==> src/rtl/pipeline_exec_controller_if.sv <==
// Command, hazard and pipeline-control signals between the debug unit,
// the hazard unit and the execution sequencer.
interface pipeline_exec_controller_if #(
  parameter int CNT_W = 32
);
  logic             is_cmd_valid;
  logic [1:0]       i_cmd;
  logic             is_halt_in_ID;
  logic             is_load_use_stall;
  logic             os_pipe_enable;
  logic             os_PC_write;
  logic             os_write_IF_ID;
  logic             os_mux_control;
  logic             os_flush_IF_ID;
  logic             os_cmd_ready;
  logic             os_done;
  logic [2:0]       o_state;
  logic [CNT_W-1:0] o_cycle_count;

  // Handshake: a command transfers on a cycle where is_cmd_valid and
  // os_cmd_ready are both 1; a command offered while ready is 0 is dropped.
  modport master (
    output is_cmd_valid, i_cmd, is_halt_in_ID, is_load_use_stall,
    input  os_pipe_enable, os_PC_write, os_write_IF_ID, os_mux_control,
           os_flush_IF_ID, os_cmd_ready, os_done, o_state, o_cycle_count
  );

  modport slave (
    input  is_cmd_valid, i_cmd, is_halt_in_ID, is_load_use_stall,
    output os_pipe_enable, os_PC_write, os_write_IF_ID, os_mux_control,
           os_flush_IF_ID, os_cmd_ready, os_done, o_state, o_cycle_count
  );
endinterface

==> src/rtl/pipeline_exec_controller.sv <==
// Execution sequencer: RUN/STEP/STOP gating of the pipeline enable, load-use
// stall merging, and HALT-triggered drain to a terminal DONE state.
module pipeline_exec_controller #(
  parameter int DRAIN_CYCLES = 4,
  parameter int CNT_W        = 32
) (
  input logic                       i_clk,
  input logic                       i_rst,
  pipeline_exec_controller_if.slave bus
);
  localparam int DW = (DRAIN_CYCLES > 1) ? $clog2(DRAIN_CYCLES) : 1;
  localparam logic [1:0] CMD_RUN  = 2'b01;
  localparam logic [1:0] CMD_STEP = 2'b10;
  localparam logic [1:0] CMD_STOP = 2'b11;

  typedef enum logic [2:0] {
    IDLE  = 3'd0,
    RUN   = 3'd1,
    STEP  = 3'd2,
    DRAIN = 3'd3,
    DONE  = 3'd4
  } state_t;

  state_t           state, state_nxt;
  logic [DW-1:0]    drain_cnt, drain_cnt_nxt;
  logic [CNT_W-1:0] cycle_count;
  logic             cmd_acc;

  always_ff @(posedge i_clk) begin
    if (i_rst) begin
      state       <= IDLE;
      drain_cnt   <= '0;
      cycle_count <= '0;
    end else begin
      state       <= state_nxt;
      drain_cnt   <= drain_cnt_nxt;
      cycle_count <= cycle_count + {{(CNT_W-1){1'b0}}, bus.os_pipe_enable};
    end
  end

  always_comb begin
    state_nxt          = state;
    drain_cnt_nxt      = drain_cnt;
    bus.os_pipe_enable = 1'b0;
    bus.os_PC_write    = 1'b0;
    bus.os_write_IF_ID = 1'b0;
    bus.os_mux_control = 1'b0;
    bus.os_flush_IF_ID = 1'b0;
    bus.os_cmd_ready   = (state == IDLE) || (state == RUN);
    bus.os_done        = 1'b0;
    cmd_acc            = bus.is_cmd_valid && bus.os_cmd_ready;

    case (state)
      IDLE: begin
        if (cmd_acc && bus.i_cmd == CMD_RUN)  state_nxt = RUN;
        if (cmd_acc && bus.i_cmd == CMD_STEP) state_nxt = STEP;
      end
      RUN, STEP: begin
        bus.os_pipe_enable = 1'b1;
        // A STEP always returns to IDLE unless HALT sends it into a full drain.
        if (state == STEP) state_nxt = IDLE;
        else if (cmd_acc && bus.i_cmd == CMD_STOP) state_nxt = IDLE;
        if (bus.is_load_use_stall) begin
          bus.os_mux_control = 1'b1;
        end else if (bus.is_halt_in_ID) begin
          bus.os_write_IF_ID = 1'b1;
          bus.os_flush_IF_ID = 1'b1;
          state_nxt          = DRAIN;
          drain_cnt_nxt      = DW'(DRAIN_CYCLES - 1);
        end else begin
          bus.os_PC_write    = 1'b1;
          bus.os_write_IF_ID = 1'b1;
        end
      end
      DRAIN: begin
        bus.os_pipe_enable = 1'b1;
        bus.os_write_IF_ID = 1'b1;
        bus.os_flush_IF_ID = 1'b1;
        if (drain_cnt == '0) state_nxt = DONE;
        else drain_cnt_nxt = drain_cnt - DW'(1);
      end
      DONE: bus.os_done = 1'b1;
      default: state_nxt = IDLE;
    endcase
  end

  assign bus.o_state       = state;
  assign bus.o_cycle_count = cycle_count;
endmodule

==> src/flat_wrapper.sv <==
// flat-port wrapper written by rule: the top's interface ports become plain ports
module pipeline_exec_controller_flat 
#(
  parameter int DRAIN_CYCLES = 4,
  parameter int CNT_W        = 32
)
  (i_clk, i_rst, bus_is_cmd_valid, bus_i_cmd, bus_is_halt_in_ID, bus_is_load_use_stall, bus_os_pipe_enable, bus_os_PC_write, bus_os_write_IF_ID, bus_os_mux_control, bus_os_flush_IF_ID, bus_os_cmd_ready, bus_os_done, bus_o_state, bus_o_cycle_count);
  pipeline_exec_controller_if #(.CNT_W(CNT_W)) bus_i ();
  input logic i_clk;
  input logic i_rst;
  input wire logic [$bits(bus_i.is_cmd_valid)-1:0] bus_is_cmd_valid;
  input wire logic [$bits(bus_i.i_cmd)-1:0] bus_i_cmd;
  input wire logic [$bits(bus_i.is_halt_in_ID)-1:0] bus_is_halt_in_ID;
  input wire logic [$bits(bus_i.is_load_use_stall)-1:0] bus_is_load_use_stall;
  output wire logic [$bits(bus_i.os_pipe_enable)-1:0] bus_os_pipe_enable;
  output wire logic [$bits(bus_i.os_PC_write)-1:0] bus_os_PC_write;
  output wire logic [$bits(bus_i.os_write_IF_ID)-1:0] bus_os_write_IF_ID;
  output wire logic [$bits(bus_i.os_mux_control)-1:0] bus_os_mux_control;
  output wire logic [$bits(bus_i.os_flush_IF_ID)-1:0] bus_os_flush_IF_ID;
  output wire logic [$bits(bus_i.os_cmd_ready)-1:0] bus_os_cmd_ready;
  output wire logic [$bits(bus_i.os_done)-1:0] bus_os_done;
  output wire logic [$bits(bus_i.o_state)-1:0] bus_o_state;
  output wire logic [$bits(bus_i.o_cycle_count)-1:0] bus_o_cycle_count;
  assign bus_i.is_cmd_valid = bus_is_cmd_valid;
  assign bus_i.i_cmd = bus_i_cmd;
  assign bus_i.is_halt_in_ID = bus_is_halt_in_ID;
  assign bus_i.is_load_use_stall = bus_is_load_use_stall;
  assign bus_os_pipe_enable = bus_i.os_pipe_enable;
  assign bus_os_PC_write = bus_i.os_PC_write;
  assign bus_os_write_IF_ID = bus_i.os_write_IF_ID;
  assign bus_os_mux_control = bus_i.os_mux_control;
  assign bus_os_flush_IF_ID = bus_i.os_flush_IF_ID;
  assign bus_os_cmd_ready = bus_i.os_cmd_ready;
  assign bus_os_done = bus_i.os_done;
  assign bus_o_state = bus_i.o_state;
  assign bus_o_cycle_count = bus_i.o_cycle_count;
  pipeline_exec_controller #(.DRAIN_CYCLES(DRAIN_CYCLES), .CNT_W(CNT_W)) u_core (.i_clk(i_clk), .i_rst(i_rst), .bus(bus_i));
endmodule
==> config.mk <==
export PLATFORM = asap7
export DESIGN_NAME = pipeline_exec_controller_flat
export DESIGN_NICKNAME = d
export VERILOG_FILES = /design/src/rtl/pipeline_exec_controller_if.sv /design/src/rtl/pipeline_exec_controller.sv /design/src/flat_wrapper.sv
export SDC_FILE = /design/constraint.sdc
export NUM_CORES = 1
export LEC_CHECK = 0
export BUFFER_PORTS_ARGS = -buffer_cell BUFx2_ASAP7_75t_R
export CORE_ASPECT_RATIO = 0.5
export CORE_MARGIN = 1
export CORE_UTILIZATION = 55
export CORNER = BC
export CTS_CLUSTER_SIZE = 25
export DETAILED_ROUTE_END_ITERATION = 16
export PLACE_DENSITY = 0.92
export SYNTH_ARGS = -nofsm -noshare
export SYNTH_HDL_FRONTEND = slang
export SYNTH_SLANG_ARGS = --single-unit
==> constraint.sdc <==
# times in ps, capacitances in fF
create_clock -name i_clk -period 260 [get_ports i_clk]
set_input_delay 39 -clock i_clk [delete_from_list [all_inputs] [get_ports i_clk]]
set_output_delay 39 -clock i_clk [all_outputs]
set_load 0.5 [all_outputs]
==> key figures, run 1 <==
Floorplanning
  • Core area: 49.08 um2
  • Die area: 85.88 um2
  • Boundary pin count: 49
  • Die width: 12.14 um
  • Initial Util: 57.67%
  • Die Span Y: 7.072 um
  • Site Rows: 18

Synth
  • Cells after Synth: 229
  • Yosys warnings: 1
  • #FFs+latches synth: 37
  • Synth Net Count: 236
  • Asr flop ratio synth: 0%
  • Seq/Total Area, Yosys: 38.12%
  • Synth Cell Area: 28.30 um2
  • Mean Syn Cell Area: 0.1236 um2
  • Count of cell types in the netlist: 24
  • Most used DFF post-synth: DFFHQNx1

STA
  • # setup viols final: 0
  • Hold Violations, Final: 0
  • Period minus WS final: 242.7 ps
  • Final Cycle Share: 93.34%
  • Actual slew at the worst max-slew pin: 80.39 ps
  • Unrepaired setup endpoints after global routing: false
  • Setup Skew: 2.865 ps
  • Fmax: 4120 MHz
  • Worst rel slew slack: 74.88%
  • Final Max Tran Viols: 0
  • Final setup TNS: 0 ps

Critical path
  • Critical Path End Type: register
  • Startpoint types: register
  • CP max stage cell: OR5x1
  • Worst path top cell family by delay: simple AND/OR/NAND/NOR gates
  • CP Max Fanout: 8
  • Crit path largest cell delay: 54 ps
  • CP cell instances: OR4x1, OR5x1, OR4x2, OR3x1, AOI211x1
  • Critical Path AT: 271 ps
  • CP bufs+invs: 0
  • CP required: 288 ps
  • Kind of critical path: register to register

Global routing
  • Total Routing Usage GR: 7.734%
  • Grt M4 use: 2.857%
  • Global route overflow: 0
  • First-pass GRT wire length: 868 um
  • GRT M3 Usage: 14.89%
  • Busiest grt layer: M2
  • Vias in the first global route: 2012
  • Pin count of the biggest net entering global routing: 20
  • M2 Track Usage GR: 16.49%

Finish
  • Design Area, Final: 33.33 um2
  • Finished Layout Cells: 319
  • # diodes: 0
  • Layout area overhead: 17.77%
  • Most frequent cells in the layout: BUFx2 (56), INVx1 (39), DFFHQNx1 (37)
  • End-of-flow core utilization: 67.91%
  • Fill cell count: 250
  • Commonest non-fill, non-tap cell in the layout: BUFx2
  • Fin nets: 289
  • Ratio of cells with drive above 1 in the final layout: 42.40%

Clock tree
  • CTS tree: done
  • Clk Latency, worst-skew pair: 39 ps
  • H-tree levels: 2
  • Total CTS buffers: 5
  • # Post-CTS Setup Buffers: 0
  • Clk buf depth: 2
  • # resized after CTS: 0
  • Hold_buf cts: 0
  • Worst-path clk slew: 23 ps
  • Root buffer cell: BUFx2
  • Sink Count: 37

Drt
  • Total wire length after detailed routing: 524 um
  • DR DRC count: 0
  • Total number of vias: 2115
  • Wire per inst: 1.643 um
  • M2 Wirelength: 199 um
  • Drt first-iter violations: 47
  • ANT nets after route: 0
  • M3 WL: 244 um
  • First drt pass iteration count: 4
  • DR WL M4: 47 um
  • Vias/cell: 6.630

Status
  • Status: finished, final reports clean

Place
  • Detailed Place HPWL: 409.3 um
  • Dpl cell area: 32.75 um2
  • Placed insts: 311
  • PortBufs: 48
  • Gp weighted congestion: 0.5373

Power and ir drop
  • Pwr Density: 15520 nW/um2
  • P_leak: 22.01 nW
  • Peak VDD IR: 3.629 mV
  • Total power: 0.5172 mW

Worst hold path
  • Worst Hold Class: primary input to register

Run
  • MaxCap Viol Count: 0
[area by class of cell]
cell class                      count  area, um2  area share (%)
Sequential cell                    37      10.79           32.37
Tap cell                           36      1.050           3.150
Multi-Input combinational cell    145      15.21           45.63
Clock buffer                        8     0.5832           1.750
Timing Repair Buffer               53      3.937           11.81
Inverter                           40      1.764           5.293
[kinds of logic (layout without fill, tap and decap cells)]
family / count (synthesis) / after routing / synth area share [%]
buf+inv: 47 / 101 / 8.140
flops: 37 / 37 / 38.12
xor+xnor: 20 / 20 / 11.33
compound gates: 22 / 22 / 8.758
simple gates: 103 / 103 / 33.64
[sequential cells by signal (all words and copies together), names as in the netlist]
signal and cells:
u_core.bus.o_cycle_count 32, u_core.drain_cnt 2, u_core.bus.o_state 3
[worst register-to-register path: cells and delay by family (launching register included)]
| kind | cells | stage delay [ps] |
|---|---|---|
| simple gates | 4 | 170 |
| flops | 1 | 50 |
| compound gates | 1 | 11 |
[cells in the mapped netlist, types with 5 or more instances]
master    count  area, um2
OA21x2        6     0.6124
XNOR2x2      18      2.887
OR2x2         9     0.7873
OAI21x1       9      1.050
INVx1        39      1.706
OR3x1        20      1.750
OR4x1        12      1.225
NAND2x1      11     0.9623
DFFHQNx1     37      10.79
AND2x2       20      1.750
NOR2x1        5     0.4374
BUFx2         5     0.3645
AND3x1       16      1.400
OR5x1         7     0.8165
[through the flow]
stage | setup slack (ps) | hold WS, ps
3_3_place_gp | 30.44 | 45.36
5_1_grt | 13.99 | 10.26
6_report | 17.31 | 12.11
4_1_cts | 20.64 | 10.66
2_1_floorplan | 39.43 | 33.73
3_5_place_dp | 24.64 | 45.83
[power breakdown]
group	switching, mW	total [mW]	internal [mW]
Sequential	0.00868	0.243	0.234
Clock	0.0694	0.110	0.0405
Combinational	0.0763	0.165	0.0883
[final timing paths]
check,from,end,slack [ps],cells after the start
setup / recovery,u_core.bus.o_cycle_count[6],u_core.bus.o_cycle_count[28],17,5
hold / removal,i_rst,u_core.drain_cnt[1],12,2
setup reg to reg,u_core.bus.o_cycle_count[6],u_core.bus.o_cycle_count[28],17,5
hold reg to reg,u_core.bus.o_cycle_count[28],u_core.bus.o_cycle_count[28],48,1
[metal layers]
metal	vias up	share of wire (%)
M7	-	0
M6	0	0
M5	0	6.3
M4	40	9.0
M3	128	47
M2	1090	38
M1	857	-
Power figures use the tool's default switching activity.
==> inputs of run 2 (changes only) <==
Settings changed: ABC_AREA set to 1, PLACE_DENSITY 0.92 to 0.89.
==> key figures, run 2 <==
Status
  • Status: finished, final reports clean (unchanged)

Clock tree
  • # Post-CTS Setup Buffers: 0 (unchanged)
  • Clk buf depth: 2 (unchanged)
  • Sink Count: 37 (unchanged)
  • CTS tree: done (unchanged)
  • Hold_buf cts: 0 (unchanged)
  • Worst-path clk slew: 18 ps (was 23 ps)
  • Clk Latency, worst-skew pair: 42 ps (was 39 ps)
  • Root buffer cell: BUFx4 (was BUFx2)
  • # resized after CTS: 0 (unchanged)
  • Total CTS buffers: 5 (unchanged)
  • H-tree levels: 2 (unchanged)

Synth
  • Ranking of synthesized cells by area: DFFHQNx1 (29%), NOR2x1 (12%), NAND2x1 (9.4%) (was DFFHQNx1 (38%), XNOR2x2 (10%), AND2x2 (6.2%))
  • Cells after Synth: 323 (was 229)
  • Synth Cell Area: 37.28 um2 (was 28.30 um2)
  • #FFs+latches synth: 37 (unchanged)
  • Yosys warnings: 1 (unchanged)
  • Most used DFF post-synth: DFFHQNx1 (unchanged)
  • Seq/Total Area, Yosys: 28.94% (was 38.12%)
  • Top-count cell post-synth: INVx1 (unchanged)
  • Top cells by count, synth: INVx1 (58), NOR2x1 (51), NAND2x1 (40) (was INVx1 (39), DFFHQNx1 (37), AND2x2 (20), OR3x1 (20), XNOR2x2 (18))
  • Count of cell types in the netlist: 26 (was 24)
  • Area share of the largest cell type after synthesis: 28.94% (was 38.12%)
  • Asr flop ratio synth: 0% (unchanged)
  • Cell taking the most area after synthesis: DFFHQNx1 (unchanged)
  • Mean Syn Cell Area: 0.1154 um2 (was 0.1236 um2)
  • Synth Net Count: 330 (was 236)

Drt
  • ANT nets after route: 0 (unchanged)
  • DR DRC count: 0 (unchanged)
  • Drt first-iter violations: 28 (was 47)
  • Total number of vias: 2728 (was 2115)
  • First drt pass iteration count: 2 (was 4)
  • Vias/cell: 6.589 (was 6.630)
  • Wire per inst: 1.766 um (was 1.643 um)
  • Total wire length after detailed routing: 731 um (was 524 um)

Worst hold path
  • Hold endpoint: u_core.bus.o_cycle_count[18] (was u_core.drain_cnt[1])
  • Worst Hold Path Cells: 2 (unchanged)
  • Worst hold start: i_rst (unchanged)
  • Worst Hold Class: primary input to register (unchanged)

Critical path
  • Critical Path End Type: primary output (was register)
  • Worst path top cell family by delay: simple AND/OR/NAND/NOR gates (unchanged)
  • Critical Path AT: 211 ps (was 271 ps)
  • CP cell instances: NAND2x2, NAND2x2, OR4x1, NAND2x1, BUFx2 (was OR4x1, OR5x1, OR4x2, OR3x1, AOI211x1)
  • CP Max Fanout: 6 (was 8)
  • Kind of critical path: register to primary output (was register to register)
  • Startpoint types: register (unchanged)
  • RR Endpoint: u_core.bus.o_cycle_count[9] (was u_core.bus.o_cycle_count[28])
  • CP required: 221 ps (was 288 ps)
  • Cells on worst reg2reg path: 9 (was 5)
  • CP bufs+invs: 1 (was 0)
  • FF-to-FF setup slack: 56 ps (was 17 ps)
  • Crit path largest cell delay: 58 ps (was 54 ps)
  • FF-to-FF Start: u_core.bus.o_state[1] (was u_core.bus.o_cycle_count[6])
  • CP max stage cell: DFFHQNx1 (was OR5x1)
  • CP most frequent cell: NAND2x2

Global routing
  • Total Routing Usage GR: 8.905% (was 7.734%)
  • First-pass GRT wire length: 1212 um (was 868 um)
  • Global route overflow: 0 (unchanged)
  • Vias in the first global route: 2718 (was 2012)
  • Pin count of the biggest net entering global routing: 16 (was 20)

Finish
  • Most frequent cells in the layout: INVx1 (58), NOR2x1 (51), BUFx2 (48) (was BUFx2 (56), INVx1 (39), DFFHQNx1 (37))
  • Fill cell count: 310 (was 250)
  • Ratio of cells with drive above 1 in the final layout: 25.81% (was 42.40%)
  • Fin nets: 378 (was 289)
  • Design Area, Final: 42.25 um2 (was 33.33 um2)
  • Largest register FFs: 32 (unchanged)
  • Area occupied by multi-input gates: 22.93 um2 (was 15.21 um2)
  • Register area: 10.79 um2 (unchanged)
  • # diodes: 0 (unchanged)
  • Layout area overhead: 13.34% (was 17.77%)
  • End-of-flow core utilization: 64.19% (was 67.91%)
  • Commonest non-fill, non-tap cell in the layout: INVx1 (was BUFx2)

STA
  • Hold Violations, Final: 0 (unchanged)
  • PnR worst setup slack: 9.915 ps (was 17.31 ps)
  • Hold_ws: 20.40 ps (was 12.11 ps)
  • Worst rel slew slack: 74.36% (was 74.88%)
  • # setup viols final: 0 (unchanged)
  • Final Cycle Share: 96.19% (was 93.34%)
  • Setup Skew: 3.508 ps (was 2.865 ps)
  • Final setup TNS: 0 ps (unchanged)
  • Actual slew at the worst max-slew pin: 82.04 ps (was 80.39 ps)
  • Fmax: 3999 MHz (was 4120 MHz)
  • Final Max Tran Viols: 0 (unchanged)
  • Unrepaired setup endpoints after global routing: false (unchanged)
  • Period minus WS final: 250.1 ps (was 242.7 ps)

Floorplanning
  • Site Rows: 21 (was 18)
  • Die width: 13.64 um (was 12.14 um)
  • Die Span Y: 7.822 um (was 7.072 um)
  • Core area: 65.83 um2 (was 49.08 um2)
  • Boundary pin count: 49 (unchanged)
  • Die area: 106.7 um2 (was 85.88 um2)
  • Initial Util: 56.63% (was 57.67%)

Place
  • Setup WS pre-CTS: 52.53 ps (was 24.64 ps)
  • PortBufs: 48 (unchanged)
  • Dpl cell area: 41.28 um2 (was 32.75 um2)
  • Gp weighted congestion: 0.5628 (was 0.5373)
  • Detailed Place HPWL: 612.3 um (was 409.3 um)

Power and ir drop
  • Pwr Density: 10460 nW/um2 (was 15520 nW/um2)
  • Peak VDD IR: 4.812 mV (was 3.629 mV)
  • P_leak: 25.05 nW (was 22.01 nW)

Run
  • MaxCap Viol Count: 0 (unchanged)
[run 2: layer usage]
metal  GRT usage (%)  part of all wire, %  up-vias  routed length (um)
M5             2.212                  3.7        0                  27
M6                 0                    0        0                   0
M1                 -                    -     1094                   -
M4             2.579                  9.8       35                  72
M3             18.45                   49      148                 357
M7                 0                    0        -                   0
M2             20.07                   37     1451                 274
[run 2: metrics by stage]
| stage | std cells | power, mW |
|---|---|---|
| after global routing | 414 | 0.4512 |
| after global placement | 406 | 0.2843 |
| after floorplan | 323 | 0.2759 |
| after detailed placement | 406 | 0.2854 |
| after CTS | 414 | 0.4422 |
| final | 414 | 0.4422 |
[run 2: final cells by class]
class	count	area share [%]
Multi-Input combinational cell	217	54.28
Sequential cell	37	25.53
Timing Repair Buffer	49	8.489
Inverter	61	6.487
Tap cell	42	2.899
Clock buffer	8	2.312
[run 2: report_power, final]
group	internal [mW]	total (mW)	switching, mW
clock network	0.0904	0.165	0.0745
logic	0.0209	0.0518	0.0309
registers	0.219	0.226	0.00647
[run 2: cells by family after synthesis]
family                    after synthesis  share of synthesized area, %
and+or+nand+nor                       165                         45.29
xor gates and xnor gates                3                         1.408
AOI/OAI and AO/OA                      49                         14.82
DFF                                    37                         28.94
buffers and inverters                  69                         9.542
[run 2: how the worst max path moves through the flow]
stage	from	to	slack (ps)	depth (start not counted)
2_1_floorplan	u_core.bus.o_cycle_count[8]	u_core.bus.o_cycle_count[17]	77	7
3_3_place_gp	u_core.bus.o_state[1]	u_core.bus.o_cycle_count[9]	58	9
4_1_cts	u_core.bus.o_state[0]	bus_os_flush_IF_ID	11	5
3_5_place_dp	u_core.bus.o_state[1]	u_core.bus.o_cycle_count[9]	53	9
6_report	u_core.bus.o_state[0]	bus_os_flush_IF_ID	10	5
5_1_grt	u_core.bus.o_state[0]	bus_os_flush_IF_ID	4	5
[run 2: worst reg2reg max path, delay by kind of cell (launching register included)]
family | cells | stage delay, ps
DFF | 1 | 60
and+or+nand+nor | 9 | 144
==> inputs of run 3 (changes only) <==
Settings changed: BUFFER_PORTS_ARGS -buffer_cell BUFx2_ASAP7_75t_R to -buffer_cell BUFx4_ASAP7_75t_R.
==> key figures, run 3 (synthesis gave the netlist of run 2 again) <==
Finish
  • Finished Layout Cells: 413 (was 414)
  • Most frequent cells in the layout: INVx1 (58), BUFx4 (53), NOR2x1 (51) (was INVx1 (58), NOR2x1 (51), BUFx2 (48))
  • Layout area overhead: 16.66% (was 13.34%)
  • Ratio of cells with drive above 1 in the final layout: 25.88% (was 25.81%)
  • # diodes: 0 (unchanged)
  • Commonest non-fill, non-tap cell in the layout: INVx1 (unchanged)
  • Largest register FFs: 32 (unchanged)
  • Fin nets: 377 (was 378)
  • Design Area, Final: 43.49 um2 (was 42.25 um2)

Critical path
  • CP cell instances: NAND2x2, NAND2x2, OR4x1, NAND2x1, BUFx4 (was NAND2x2, NAND2x2, OR4x1, NAND2x1, BUFx2)
  • FF-to-FF setup slack: 57 ps (was 56 ps)
  • Kind of critical path: register to primary output (unchanged)
  • Critical Path End Type: primary output (unchanged)
  • CP most frequent cell: NAND2x2 (unchanged)
  • Crit path largest cell delay: 57 ps (was 58 ps)
  • CP required: 221 ps (about the same)
  • Startpoint types: register (unchanged)
  • RR Endpoint: u_core.bus.o_cycle_count[8] (was u_core.bus.o_cycle_count[9])
  • Cells on worst reg2reg path: 7 (was 9)
  • CP Max Fanout: 6 (unchanged)
  • FF-to-FF Start: u_core.bus.o_state[2] (was u_core.bus.o_state[1])
  • Critical Path AT: 213 ps (was 211 ps)
  • CP max stage cell: DFFHQNx1 (unchanged)

Worst hold path
  • Worst Hold Path Cells: 2 (unchanged)
  • Worst hold start: i_rst (unchanged)
  • Hold endpoint: u_core.bus.o_cycle_count[18] (unchanged)
  • Worst Hold Class: primary input to register (unchanged)

Drt
  • DR DRC count: 0 (unchanged)
  • Drt first-iter violations: 61 (was 28)
  • Total number of vias: 2655 (was 2728)
  • First drt pass iteration count: 3 (was 2)
  • ANT nets after route: 0 (unchanged)
  • Vias/cell: 6.429 (was 6.589)
  • Total wire length after detailed routing: 727 um (was 731 um)
  • Wire per inst: 1.760 um (was 1.766 um)

Clock tree
  • # Post-CTS Setup Buffers: 0 (unchanged)
  • Sink Count: 37 (unchanged)
  • Root buffer cell: BUFx4 (unchanged)
  • # resized after CTS: 0 (unchanged)
  • CTS tree: done (unchanged)
  • Worst-path clk slew: 19 ps (was 18 ps)
  • Clk Latency, worst-skew pair: 43 ps (was 42 ps)
  • Total CTS buffers: 5 (unchanged)
  • Hold_buf cts: 0 (unchanged)
  • Clk buf depth: 2 (unchanged)
  • H-tree levels: 2 (unchanged)

STA
  • Final setup TNS: 0 ps (unchanged)
  • Unrepaired setup endpoints after global routing: false (unchanged)
  • Setup Skew: 2.770 ps (was 3.508 ps)
  • Period minus WS final: 251.8 ps (was 250.1 ps)
  • Final Max Tran Viols: 0 (unchanged)
  • Hold_ws: 24.89 ps (was 20.40 ps)
  • Actual slew at the worst max-slew pin: 78.47 ps (was 82.04 ps)
  • Hold Violations, Final: 0 (unchanged)
  • # setup viols final: 0 (unchanged)
  • Fmax: 3972 MHz (was 3999 MHz)
  • Worst rel slew slack: 75.48% (was 74.36%)
  • Final Cycle Share: 96.84% (was 96.19%)

Place
  • Dpl cell area: 42.59 um2 (was 41.28 um2)
  • Placed insts: 405 (was 406)
  • PortBufs: 48 (unchanged)
  • Detailed Place HPWL: 613.3 um (was 612.3 um)
  • Gp weighted congestion: 0.5830 (was 0.5628)

Global routing
  • Total Routing Usage GR: 8.977% (was 8.905%)
  • Vias in the first global route: 2649 (was 2718)
  • Pin count of the biggest net entering global routing: 27 (was 16)
  • Global route overflow: 0 (unchanged)
  • First-pass GRT wire length: 1206 um (was 1212 um)

Power and ir drop
  • P_leak: 26.77 nW (was 25.05 nW)
  • Pwr Density: 10060 nW/um2 (was 10460 nW/um2)
  • Total power: 0.4374 mW (was 0.4422 mW)
  • Peak VDD IR: 3.662 mV (was 4.812 mV)

Status
  • Status: finished, final reports clean (unchanged)

Floorplanning
  • Boundary pin count: 49 (unchanged)
  • Die width: 13.64 um (unchanged)
  • Die area: 106.7 um2 (unchanged)
  • Core area: 65.83 um2 (unchanged)
  • Initial Util: 56.63% (unchanged)
  • Site Rows: 21 (unchanged)
  • Die Span Y: 7.822 um (unchanged)

Run
  • MaxCap Viol Count: 0 (unchanged)
[run 3: per-layer routing]
layer,track usage (%),vias up,wire (um)
M5,3.130,0,34
M1,-,1091,-
M2,19.75,1384,281
M7,0,-,0
M4,2.351,37,65
M3,18.54,143,345
M6,0,0,0
[run 3: final cells by class]
class	count	area [um2]
Clock buffer	6	0.7436
Clock inverter	2	0.1458
Fill cell	348	22.34
Inverter	61	2.741
Multi-Input combinational cell	217	22.93
Sequential cell	37	10.80
Tap cell	42	1.225
Timing Repair Buffer	48	4.899
[run 3: worst max-delay path by stage]
stage	start	endpoint
after floorplan	u_core.bus.o_cycle_count[8]	u_core.bus.o_cycle_count[17]
after CTS	u_core.bus.o_state[1]	bus_os_flush_IF_ID
after global placement	u_core.bus.o_state[0]	bus_os_flush_IF_ID
after detailed placement	u_core.bus.o_state[1]	u_core.bus.o_cycle_count[9]
final	u_core.bus.o_state[0]	bus_os_flush_IF_ID
after global routing	u_core.bus.o_state[0]	bus_os_flush_IF_ID
[run 3: critical path: cells and delay by family, from the launching register on]
kind                   cells  cell delay (ps)
buffers and inverters      1               18
flip-flops                 1               57
AND/OR/NAND/NOR            4               94
[run 3: power by group]
part | internal (mW) | switching (mW)
clock network | 0.0761 | 0.0799
logic | 0.0258 | 0.0302
registers | 0.219 | 0.00637
[run 3: stage by stage]
step	setup slack (ps)	utilization (%)
detailed placement	50.07	64.70
global route	0.2658	66.07
floorplan	76.85	-
CTS	7.097	66.05
global placement	57.27	64.70
finish	8.224	66.07
